[src/rtl/health_calc_sched.sv]
// ---------------------------------------------------------------------------
// health_calc_sched
//
// Purpose:
//   Takes BMI/BMR jobs from two requesters and sends them to an external calc
//   core as a fixed instruction sequence. It returns one response per job.
//   Arbitration is round-robin. Jobs with a zero height or a zero weight are
//   rejected straight away and issue no instructions.
//
// Handshake rule (every valid/ready pair in this block):
//   A transfer happens on a rising edge where valid and ready are both 1.
//   - A requester holds reqN_valid and its payload until it sees reqN_ready.
//   - reqN_ready is combinational from the state and the valids. It is only
//     ever high in IDLE.
//   - rsp_valid stays high, and rsp_* stays stable, until the consumer
//     completes the handshake with rsp_ready.
//
// Ports:
//   clk, reset                 clock, asynchronous active-low reset
//   reqN_valid/ready           job request handshake (N = 0,1)
//   reqN_height/weight/age/male job payload (cm, kg, years, 1 = male)
//   instr_o                    instruction to the calc core
//   result_i                   calc core result bus (low 16 bits used)
//   rsp_valid/ready            response handshake
//   rsp_id/bmi/bmr/err         response payload
//   busy                       high whenever the FSM is not in IDLE
//   o_dbg_state                current FSM state, for observation
// ---------------------------------------------------------------------------
`timescale 1ns/1ps
module health_calc_sched #(
  parameter int unsigned CALC_LAT = 2
) (
  input  logic        clk,
  input  logic        reset,
  input  logic        req0_valid,
  output logic        req0_ready,
  input  logic [11:0] req0_height,
  input  logic [11:0] req0_weight,
  input  logic [5:0]  req0_age,
  input  logic        req0_male,
  input  logic        req1_valid,
  output logic        req1_ready,
  input  logic [11:0] req1_height,
  input  logic [11:0] req1_weight,
  input  logic [5:0]  req1_age,
  input  logic        req1_male,
  output logic [31:0] instr_o,
  input  logic [31:0] result_i,
  output logic        rsp_valid,
  input  logic        rsp_ready,
  output logic        rsp_id,
  output logic [15:0] rsp_bmi,
  output logic [15:0] rsp_bmr,
  output logic        rsp_err,
  output logic        busy,
  output logic [2:0]  o_dbg_state
);

  typedef enum logic [2:0] {
    IDLE     = 3'd0,
    SET_H    = 3'd1,
    SET_W    = 3'd2,
    CALC_BMI = 3'd3,
    CALC_BMR = 3'd4,
    RESP     = 3'd5
  } state_t;

  // Counter value on the final cycle of a CALC state.
  localparam logic [3:0] LAST_CNT = 4'(CALC_LAT - 1);

  state_t      r_state;
  state_t      w_next;
  logic [3:0]  r_cnt;
  logic [11:0] r_height;
  logic [11:0] r_weight;
  logic [5:0]  r_age;
  logic        r_male;
  logic        r_id;
  logic [15:0] r_bmi;
  logic [15:0] r_bmr;
  logic        r_err;
  // This holds the requester that was granted last. Its reset value is 1, so
  // requester 0 wins the first tie.
  logic        r_last;

  logic        w_grant0;
  logic        w_grant1;
  logic        w_accept;
  logic [11:0] w_sel_height;
  logic [11:0] w_sel_weight;
  logic [5:0]  w_sel_age;
  logic        w_sel_male;
  logic        w_sel_zero;
  logic        w_calc_last;
  logic        w_unused;

  // Only the low half of the result bus carries data.
  assign w_unused = ^result_i[31:16];

  // Arbitration. When both requesters are valid, the one not granted last wins.
  always_comb begin
    w_grant0 = 1'b0;
    w_grant1 = 1'b0;
    if (r_state == IDLE) begin
      if (req0_valid && req1_valid) begin
        w_grant0 = r_last;
        w_grant1 = ~r_last;
      end else begin
        w_grant0 = req0_valid;
        w_grant1 = req1_valid;
      end
    end
  end

  assign w_accept     = w_grant0 | w_grant1;
  assign w_sel_height = w_grant1 ? req1_height : req0_height;
  assign w_sel_weight = w_grant1 ? req1_weight : req0_weight;
  assign w_sel_age    = w_grant1 ? req1_age    : req0_age;
  assign w_sel_male   = w_grant1 ? req1_male   : req0_male;
  assign w_sel_zero   = (w_sel_height == 12'd0) || (w_sel_weight == 12'd0);
  assign w_calc_last  = (r_cnt == LAST_CNT);

  // Next-state logic.
  always_comb begin
    w_next = r_state;
    case (r_state)
      IDLE:     if (w_accept) w_next = w_sel_zero ? RESP : SET_H;
      SET_H:    w_next = SET_W;
      SET_W:    w_next = CALC_BMI;
      CALC_BMI: if (w_calc_last) w_next = CALC_BMR;
      CALC_BMR: if (w_calc_last) w_next = RESP;
      RESP:     if (rsp_ready) w_next = IDLE;
      default:  w_next = IDLE;
    endcase
  end

  // Instruction bus. It is driven from state only, so it is zero in IDLE and
  // in reset.
  always_comb begin
    instr_o = 32'h0;
    case (r_state)
      SET_H:    instr_o = {r_height, 5'd0, 3'b000, 5'd0, 7'b0001011};
      SET_W:    instr_o = {r_weight, 5'd0, 3'b001, 5'd0, 7'b0001011};
      CALC_BMI: instr_o = {7'd0, 5'd0, 5'd0, 3'b000, 5'd1, 7'b0001101};
      CALC_BMR: instr_o = {r_male, r_age, 5'd0, 5'd0, 3'b000, 5'd1, 7'b0001110};
      default:  instr_o = 32'h0;
    endcase
  end

  always_ff @(posedge clk or negedge reset) begin
    if (!reset) begin
      r_state <= IDLE;
      r_cnt   <= 4'd0;
    end else begin
      r_state <= w_next;
      // The counter restarts on every state change.
      r_cnt   <= (w_next != r_state) ? 4'd0 : r_cnt + 4'd1;
    end
  end

  always_ff @(posedge clk or negedge reset) begin
    if (!reset) begin
      r_height <= 12'd0;
      r_weight <= 12'd0;
      r_age    <= 6'd0;
      r_male   <= 1'b0;
      r_id     <= 1'b0;
      r_bmi    <= 16'd0;
      r_bmr    <= 16'd0;
      r_err    <= 1'b0;
      r_last   <= 1'b1;
    end else begin
      if (w_accept) begin
        r_height <= w_sel_height;
        r_weight <= w_sel_weight;
        r_age    <= w_sel_age;
        r_male   <= w_sel_male;
        r_id     <= w_grant1;
        r_last   <= w_grant1;
        r_bmi    <= 16'd0;
        r_bmr    <= 16'd0;
        r_err    <= w_sel_zero;
      end
      if (r_state == CALC_BMI && w_calc_last) r_bmi <= result_i[15:0];
      if (r_state == CALC_BMR && w_calc_last) r_bmr <= result_i[15:0];
    end
  end

  assign req0_ready  = w_grant0;
  assign req1_ready  = w_grant1;
  assign rsp_valid   = (r_state == RESP);
  assign rsp_id      = r_id;
  assign rsp_bmi     = r_bmi;
  assign rsp_bmr     = r_bmr;
  assign rsp_err     = r_err;
  assign busy        = (r_state != IDLE);
  assign o_dbg_state = r_state;

endmodule
[config.mk]
export PLATFORM = ihp-sg13g2
export DESIGN_NAME = health_calc_sched
export DESIGN_NICKNAME = d
export VERILOG_FILES = /design/src/rtl/health_calc_sched.sv
export SDC_FILE = /design/constraint.sdc
export NUM_CORES = 1
export LEC_CHECK = 0
export BUFFER_PORTS_ARGS = -buffer_cell sg13g2_buf_2
export CORE_MARGIN = 20
export CORE_UTILIZATION = 49
export CTS_BUF_LIST = sg13g2_buf_2
export CTS_CLUSTER_DIAMETER = 150
export DETAILED_ROUTE_END_ITERATION = 7
export PLACE_DENSITY = 0.78
export SKIP_LAST_GASP = 1
export SLEW_MARGIN = 10
export SYNTH_ARGS = -nofsm -noshare
export SYNTH_HDL_FRONTEND = slang
export SYNTH_SLANG_ARGS = --single-unit
[constraint.sdc]
create_clock -name clk -period 2.8 [get_ports clk]
set_input_delay 0.42 -clock clk [delete_from_list [all_inputs] [get_ports clk]]
set_output_delay 0.42 -clock clk [all_outputs]
set_load 0.005 [all_outputs]
==> impl_metrics.ini, run 1 <==
[outcome]
outcome = complete, but fails checks
violations = max-fanout violations

[routing]
drtIter0Drc = 209
wl_per_cell_um = 26.80
wirelength_um = 17050
avgViaCountPerCell = 5.882
postRouteAntennaNets = 0
drtPass1Iterations = 4
drc_errors = 0
vias = 3741

[clock_tree]
cts_root_buf = buf_2
cts.sinks = 73
cts_buffers = 17
insertion_delay_ns = 0.33
ctsLongestPathBuffers = 2
post_cts.repair.setup_buffers = 0
htree_levels = 4
cts_resized = 0
postCtsHoldBufs = 0
clkSlewWorstSetupHoldPaths_ns = 0.07
cts_tree = built

[power]
pwr_density_cell_nw_per_um2 = 427.7
worst_ir_drop_vdd_uv = 8144
leakage_uw = 0.3505
finalPower_uw = 3610

[place]
place_worst_setup_slack_ns = 0.9950
place_inst = 612
port_buffers = 141
globalplace.congestion = 0.6184
hpwl_um = 14280
placed_cell_area_sq_um = 8248

[die]
die_h_um = 158.9
start_util = 0.5152
rows = 30
fp.coreArea_sq_um = 13440
dieArea_sq_um = 25250
io_pins = 172
die_x_um = 158.9
taps = 0

[min_path]
hold_start = result_i[6]
hold_depth = 3
hold_path_class = primary input to flip-flop

[sta]
clock.fmax_mhz = 482.0
rsz0062_at_grt = no
fin_crit_sh = 0.7410
final_hold_viol_count = 0
slew_headroom = 0.8277
drv_slew = 0
worst_pin_slew_ns = 0.4321
fin_worst_skew_ns = 0.01034
drv_fanout = 1
fin_crit_ns = 2.075
setup_viol = 0
worst_slack_ns = 0.7252
final.setup.tns_ns = 0

[synth]
synth_area_leaders = dfrbpq_1, nand2_1, o21ai_1
yosys_warnings = 1
postSynthCellCount = 451
synth_top_cell_by_area = dfrbpq_1
synth_comb_area_leader = simple AND/OR/NAND/NOR gates
ys_ff_latch = 73
synthMuxAreaShare = 0.007858
synth_xor_area_frac = 0.008382
synth_simple_gate_area_frac = 0.2284
synth.top_cell.area_share = 0.5163
ys_types = 28
syn_avg_cell_area_sq_um = 15.36
seq_area_frac_synth = 0.5163
netlist_area_sq_um = 6927
synth_compound_area_frac = 0.1704

[finish]
nets = 730
antenna_cells = 0
fin_area_sq_um = 8441
final_common_cell = buf_2
mostFrequentLayoutCells = buf_2, nand2_1, o21ai_1
area_delta_synth_final_pct = 21.84
layout-drive-gt1-share = 0.2563
fillers = 735
fin_cells = 636

[critical_path]
startpoint = o_dbg_state[1]
endpoint = instr_o[24]
ff2ff_path_depth = 10
reg2reg_slack_ns = 0.96
crit_arrival_ns = 1.65
cp_max_fo = 8
worst_setup_path_end_kind = output pin
reg2reg_from = o_dbg_state[1]
worst_r2r_endpoint = rsp_bmr[8]
timing_worst_setup_path_type = flip-flop to output pin
critical_path_required_ns = 2.38
cp-start-kind = flip-flop

[global_routing]
antenna_found_initial = 0
grt_pass1_vias = 3827
grt_max_degree = 17
grt_util_all_layers = 0.09063
grt_pass1_wl_um = 25710
grt-ovfl-total = 0

[run]
drv_cap = 0
synthesized netlist by cell type, drive strengths merged:
cell	n
nand2	110
o21ai	76
dfrbpq	73
buf	43
and2	35
a21oi	32
nor2	19
a22oi	15
nor4	10
inv	7
nand3	6
a21o	3
mux2	3
nand2b	3
nand4	3
nor2b	3
nor3	2
or4	2
xnor2	2
xor2	2
nand3b	1
tielo	1
worst max-delay path, stage by stage, from the launching register on:
cell,delay (ns)
dfrbpq_1,0.26
buf_1,0.16
buf_1,0.20
inv_1,0.15
nor2_1,0.25
a22oi_1,0.13
nor2_1,0.09
buf_2,0.10
per-layer routing:
metal / track usage / vias to the layer above / part of all wire / wire length (um)
Metal1: - / 1913 / - / -
Metal2: 0.2199 / 1718 / 0.51 / 8660
Metal3: 0.1470 / 108 / 0.46 / 7761
Metal4: 0.004645 / 2 / 0.036 / 613
Metal5: 0 / - / 0.00059 / 10
flip-flops by register name, summed over array words and instances (netlist names):
register / flops
rsp_bmr: 16
o_dbg_state: 3
r_age: 6
r_weight: 12
r_male: 1
r_last: 1
rsp_id: 1
r_height: 12
rsp_bmi: 16
r_cnt: 4
rsp_err: 1
how the worst min path moves through the flow:
stage | to | slack, ns
CTS | rsp_bmr[3] | 0.23
global placement | rsp_bmi[15] | 0.28
finish | rsp_bmi[6] | 0.25
detailed placement | rsp_bmr[5] | 0.28
floorplan | rsp_err | 0.27
global route | rsp_bmi[10] | 0.20
area by class of cell:
cell class / count / area (sq um) / area share
clock buffers: 17 / 154.2 / 0.01827
clock inverters: 7 / 38.10 / 0.004514
inverters: 7 / 52.62 / 0.006234
multi-input cells: 327 / 2876 / 0.3407
flip-flops and latches: 73 / 3576 / 0.4237
tie cells: 14 / 101.6 / 0.01204
repair buffers: 191 / 1642 / 0.1945
power breakdown:
group / switching [uW] / internal (uW)
registers: 166 / 1980
clock network: 225 / 125
logic: 610 / 501
total: 1000 / 2610
cells by family after synthesis:
family,after synthesis
AO/OA/AOI/OAI,126
XOR/XNOR,4
buffers and inverters,50
flip-flops,73
other,1
AND/OR/NAND/NOR,194
multiplexers,3
through the flow:
stage	util	hold slack, ns
finish	0.6278	0.2492
global route	0.6278	0.2036
CTS	0.6278	0.2338
detailed placement	0.6135	0.2840
global placement	0.6135	0.2799
floorplan	-	0.2736
Note: power is estimated with default switching activity, not from simulation.
==> run 2, diff against run 1 <==
==> constraint.sdc (replaced) <==
create_clock -name clk -period 2.1 [get_ports clk]
set_input_delay 0.315 -clock clk [delete_from_list [all_inputs] [get_ports clk]]
set_output_delay 0.315 -clock clk [all_outputs]
set_load 0.005 [all_outputs]
==> impl_metrics.ini, run 2 (synthesized netlist as in run 1, its figures left out) <==
[routing]
drc_errors = 0
wl_metal2_um = 8481
wl_metal4_um = 741
wl_metal3_um = 7861
avgViaCountPerCell = 5.849
wirelength_um = 17090
wl_per_cell_um = 26.65
drtPass1Iterations = 4
drtIter0Drc = 191
postRouteAntennaNets = 0
vias = 3749

[die]
die_x_um = 158.9
die_h_um = 158.9
taps = 0
rows = 30
io_pins = 172
start_util = 0.5152
fp.coreArea_sq_um = 13440
dieArea_sq_um = 25250

[place]
port_buffers = 141
hpwl_um = 14260
globalplace.congestion = 0.6148
place_inst = 617

[clock_tree]
cts_buffers = 17
clkSlewWorstSetupHoldPaths_ns = 0.07
cts.sinks = 73
post_cts.repair.setup_buffers = 0
htree_levels = 4
insertion_delay_ns = 0.32
ctsLongestPathBuffers = 2
cts_root_buf = buf_2
cts_tree = built

[global_routing]
grt_pass1_wl_um = 26110
busiest_layer = Metal2
grt_util_all_layers = 0.09226
grt_pass1_vias = 3871
metal3_usage = 0.1520
grt_max_degree = 17
gr-usage-metal2 = 0.2197
metal4_usage = 0.005716
antenna_found_initial = 0
grt-ovfl-total = 0

[min_path]
hold_path_class = primary input to flip-flop
hold_start = req1_weight[8]

[critical_path]
reg2reg_from = o_dbg_state[1]
crit_arrival_ns = 1.54
startpoint = o_dbg_state[1]
timing_worst_setup_path_type = flip-flop to output pin
critical_path_required_ns = 1.78
cp-start-kind = flip-flop
cp_max_fo = 8
worst_setup_path_end_kind = output pin

[run]
drv_cap = 0

[finish]
layout-drive-gt1-share = 0.2605
mostFrequentLayoutCells = buf_2, nand2_1, o21ai_1
nets = 735
final_common_cell = buf_2
area_delta_synth_final_pct = 22.50
antenna_cells = 0
fin_cells = 641

[sta]
slew_headroom = 0.8565
fin_worst_skew_ns = 0.01269
final.setup.tns_ns = 0
fin_crit_ns = 1.855
clock.fmax_mhz = 539.2
worst_pin_slew_ns = 0.3599
fin_crit_sh = 0.8832
drv_slew = 0
final_hold_viol_count = 0
rsz0062_at_grt = no
setup_viol = 0
drv_fanout = 1

[power]
leakage_uw = 0.3502
worst_ir_drop_vdd_uv = 6102
pwr_density_cell_nw_per_um2 = 568.4

[outcome]
outcome = complete, but fails checks
violations = max-fanout violations
==> run 2: changes by cell type in the layout (fill, tap and decap cells not counted), sizes merged <==
cell	before	now
buf	208	213
==> run 2: per-stage QoR <==
stage / instance area [sq um] / worst slack (ns) / power [uW] / utilization / hold WS [ns]
5_1_grt: 8486 / 0.04532 / 5126 / 0.6312 / 0.08068
3_5_place_dp: 8290 / 0.5036 / 4394 / 0.6166 / 0.2826
3_3_place_gp: 8290 / 0.5358 / 4340 / 0.6166 / 0.2809
2_1_floorplan: 7022 / 0.9247 / 3679 / - / 0.2736
4_1_cts: 8482 / 0.1202 / 4854 / 0.6309 / 0.1275
6_report: 8486 / 0.2452 / 4824 / 0.6312 / 0.1513
==> run 2: metal layers <==
metal / share of wire / vias to the layer above
Metal1: - / 1930
Metal2: 0.50 / 1712
Metal3: 0.46 / 107
Metal4: 0.043 / 0
Metal5: 0 / -
==> run 2: report_power, final <==
part	switching, uW	total [uW]	internal, uW
Clock	301	468	167
Combinational	824	1500	674
Sequential	215	2860	2640
==> run 2: timing repair <==
action,in CTS,in global routing
hold buffers,0,0
setup endpoints to repair,0,5
resized for setup,0,1
==> run 2: final timing paths <==
path                          endpoint  slack [ns]  depth (start not counted)
min in group asynchronous  r_weight[8]        0.22                          1
hold reg to reg            rsp_bmi[12]        0.30                          2
setup reg to reg            rsp_bmr[7]        0.49                          9
max in group asynchronous   rsp_bmi[2]        1.31                          3
hold / removal             r_weight[8]        0.15                          3
setup / recovery           instr_o[21]        0.25                          7
==> run 2: worst max-delay path: stages, from the launching register on <==
cell and delay (ns):
dfrbpq_1 0.24, buf_1 0.18, buf_1 0.20, inv_1 0.17
nor2_2 0.15, a22oi_1 0.09, nor2_1 0.09, buf_2 0.10
==> run 2: final cells by class <==
class                           count  area [sq um]
Tie cell                           14         101.6
Inverter                            7         52.62
Multi-Input combinational cell    327          2879
Sequential cell                    73          3576
Fill cell                         724          4959
Timing Repair Buffer              196          1684
Clock inverter                      7         38.10
Clock buffer                       17         154.2
==> run 3, diff against run 2 <==
--- a/config.mk
+++ b/config.mk
@@ -6,10 +6,10 @@
 export NUM_CORES = 1
 export LEC_CHECK = 0
 export BUFFER_PORTS_ARGS = -buffer_cell sg13g2_buf_2
-export CORE_MARGIN = 20
 export CORE_UTILIZATION = 49
 export CTS_BUF_LIST = sg13g2_buf_2
 export CTS_CLUSTER_DIAMETER = 150
+export CTS_CLUSTER_SIZE = 7
 export DETAILED_ROUTE_END_ITERATION = 7
 export PLACE_DENSITY = 0.78
 export SKIP_LAST_GASP = 1
==> impl_metrics.ini, run 3 (synthesized netlist as in run 1, its figures left out) <==
[global_routing]
grt_pass1_wl_um = 25530
antenna_found_initial = 0
grt_pass1_vias = 3855
grt_util_all_layers = 0.09512
grt-ovfl-total = 0
grt_max_degree = 17

[clock_tree]
cts.sinks = 73
cts_resized = 0
cts_tree = built
insertion_delay_ns = 0.32
postCtsHoldBufs = 0
clkSlewWorstSetupHoldPaths_ns = 0.06
cts_buffers = 17
cts_root_buf = buf_2
ctsLongestPathBuffers = 2
htree_levels = 4
post_cts.repair.setup_buffers = 0

[power]
worst_ir_drop_vdd_uv = 9652
pwr_density_cell_nw_per_um2 = 570.2
finalPower_uw = 4822
leakage_uw = 0.3784

[die]
taps = 0
die_x_um = 153.9
io_pins = 172
dieArea_sq_um = 23690
rows = 31
start_util = 0.4986
fp.coreArea_sq_um = 13890
die_h_um = 153.9

[min_path]
hold_path_class = primary input to flip-flop

[sta]
worst_pin_slew_ns = 0.3304
fin_crit_ns = 1.945
final_hold_viol_count = 0
drv_slew = 0
slew_headroom = 0.8682
setup_viol = 0
fin_crit_sh = 0.9262
rsz0062_at_grt = no
final.setup.tns_ns = 0
worst_slack_ns = 0.1550
fin_worst_skew_ns = 0.007078
clock.fmax_mhz = 514.1
drv_fanout = 1

[finish]
mostFrequentLayoutCells = buf_2, nand2_1, o21ai_1
nets = 732
area_delta_synth_final_pct = 22.08
final_common_cell = buf_2
multiInputGateArea_sq_um = 2876
fillers = 771
layout-drive-gt1-share = 0.2571
fin_cells = 638
regArea_sq_um = 3576
antenna_cells = 0

[routing]
drtPass1Iterations = 4
wl_per_cell_um = 26.00
drc_errors = 0
postRouteAntennaNets = 0
avgViaCountPerCell = 5.864
wirelength_um = 16590
drtIter0Drc = 222
vias = 3741

[critical_path]
cp-start-kind = flip-flop
critical_path_required_ns = 1.78
slowest_stage = dfrbpq_1
timing_worst_setup_path_type = flip-flop to output pin
crit_arrival_ns = 1.63
cpPeakStageDelay_ns = 0.22
path_cells = buf_1 > buf_2 > nor2b_1 > buf_1 > a22oi_1 > o21ai_1 > buf_2
cp_max_fo = 8
worst_setup_path_end_kind = output pin

[place]
globalplace.congestion = 0.5949
place_inst = 614
place_worst_setup_slack_ns = 0.5079
port_buffers = 141
hpwl_um = 13760

[run]
drv_cap = 0

[outcome]
violations = max-fanout violations
outcome = complete, but fails checks
==> run 3: cell types whose count changed in the layout (fill, tap and decap cells not counted) <==
cell and change:
buf_1 -1, buf_2 -2, nor2_1 +1, nor2_2 -1
==> run 3: cell type report <==
| class | count | share of cell area |
|---|---|---|
| Timing Repair Buffer | 193 | 0.1961 |
| Multi-Input combinational cell | 327 | 0.3401 |
| Clock buffer | 17 | 0.01824 |
| Sequential cell | 73 | 0.4229 |
| Tie cell | 14 | 0.01201 |
| Inverter | 7 | 0.006222 |
| Clock inverter | 7 | 0.004505 |
==> run 3: stage by stage <==
stage / cell area, sq um / hold slack [ns] / util
6_report: 8457 / 0.1503 / 0.6087
3_3_place_gp: 8263 / 0.2809 / 0.5948
2_1_floorplan: 7022 / 0.2736 / -
3_5_place_dp: 8263 / 0.2861 / 0.5948
5_1_grt: 8457 / 0.09689 / 0.6087
4_1_cts: 8455 / 0.1317 / 0.6086
==> run 3: metal layers <==
metal,part of all wire,up-vias,GRT usage,wire [um]
Metal1,-,1921,-,-
Metal2,0.49,1724,0.2293,8149
Metal3,0.47,92,0.1565,7836
Metal4,0.035,4,0.003284,578
Metal5,0.0013,-,0,21
==> run 3: final timing paths <==
kind | from | endpoint | slack [ns] | cells past startpoint
worst min-delay path | req1_weight[8] | r_weight[8] | 0.15 | 3
max in group asynchronous | reset | rsp_bmi[10] | 1.32 | 3
worst max-delay path | o_dbg_state[2] | instr_o[31] | 0.16 | 7
worst max register to register | o_dbg_state[0] | r_height[8] | 0.52 | 8
min in group asynchronous | reset | r_cnt[0] | 0.23 | 1
worst min register to register | rsp_bmr[4] | rsp_bmr[4] | 0.30 | 2
==> run 3: power by group <==
group	internal (uW)	switching (uW)
Clock	167	307
Combinational	669	803
Sequential	2640	232
Total	3480	1340
==> run 3: worst max-delay path: cells and delay by family (launching register included) <==
family | cells | cell delay (ns)
compound gates | 2 | 0.27
buf+inv | 4 | 0.65
flops | 1 | 0.22
simple gates | 1 | 0.17
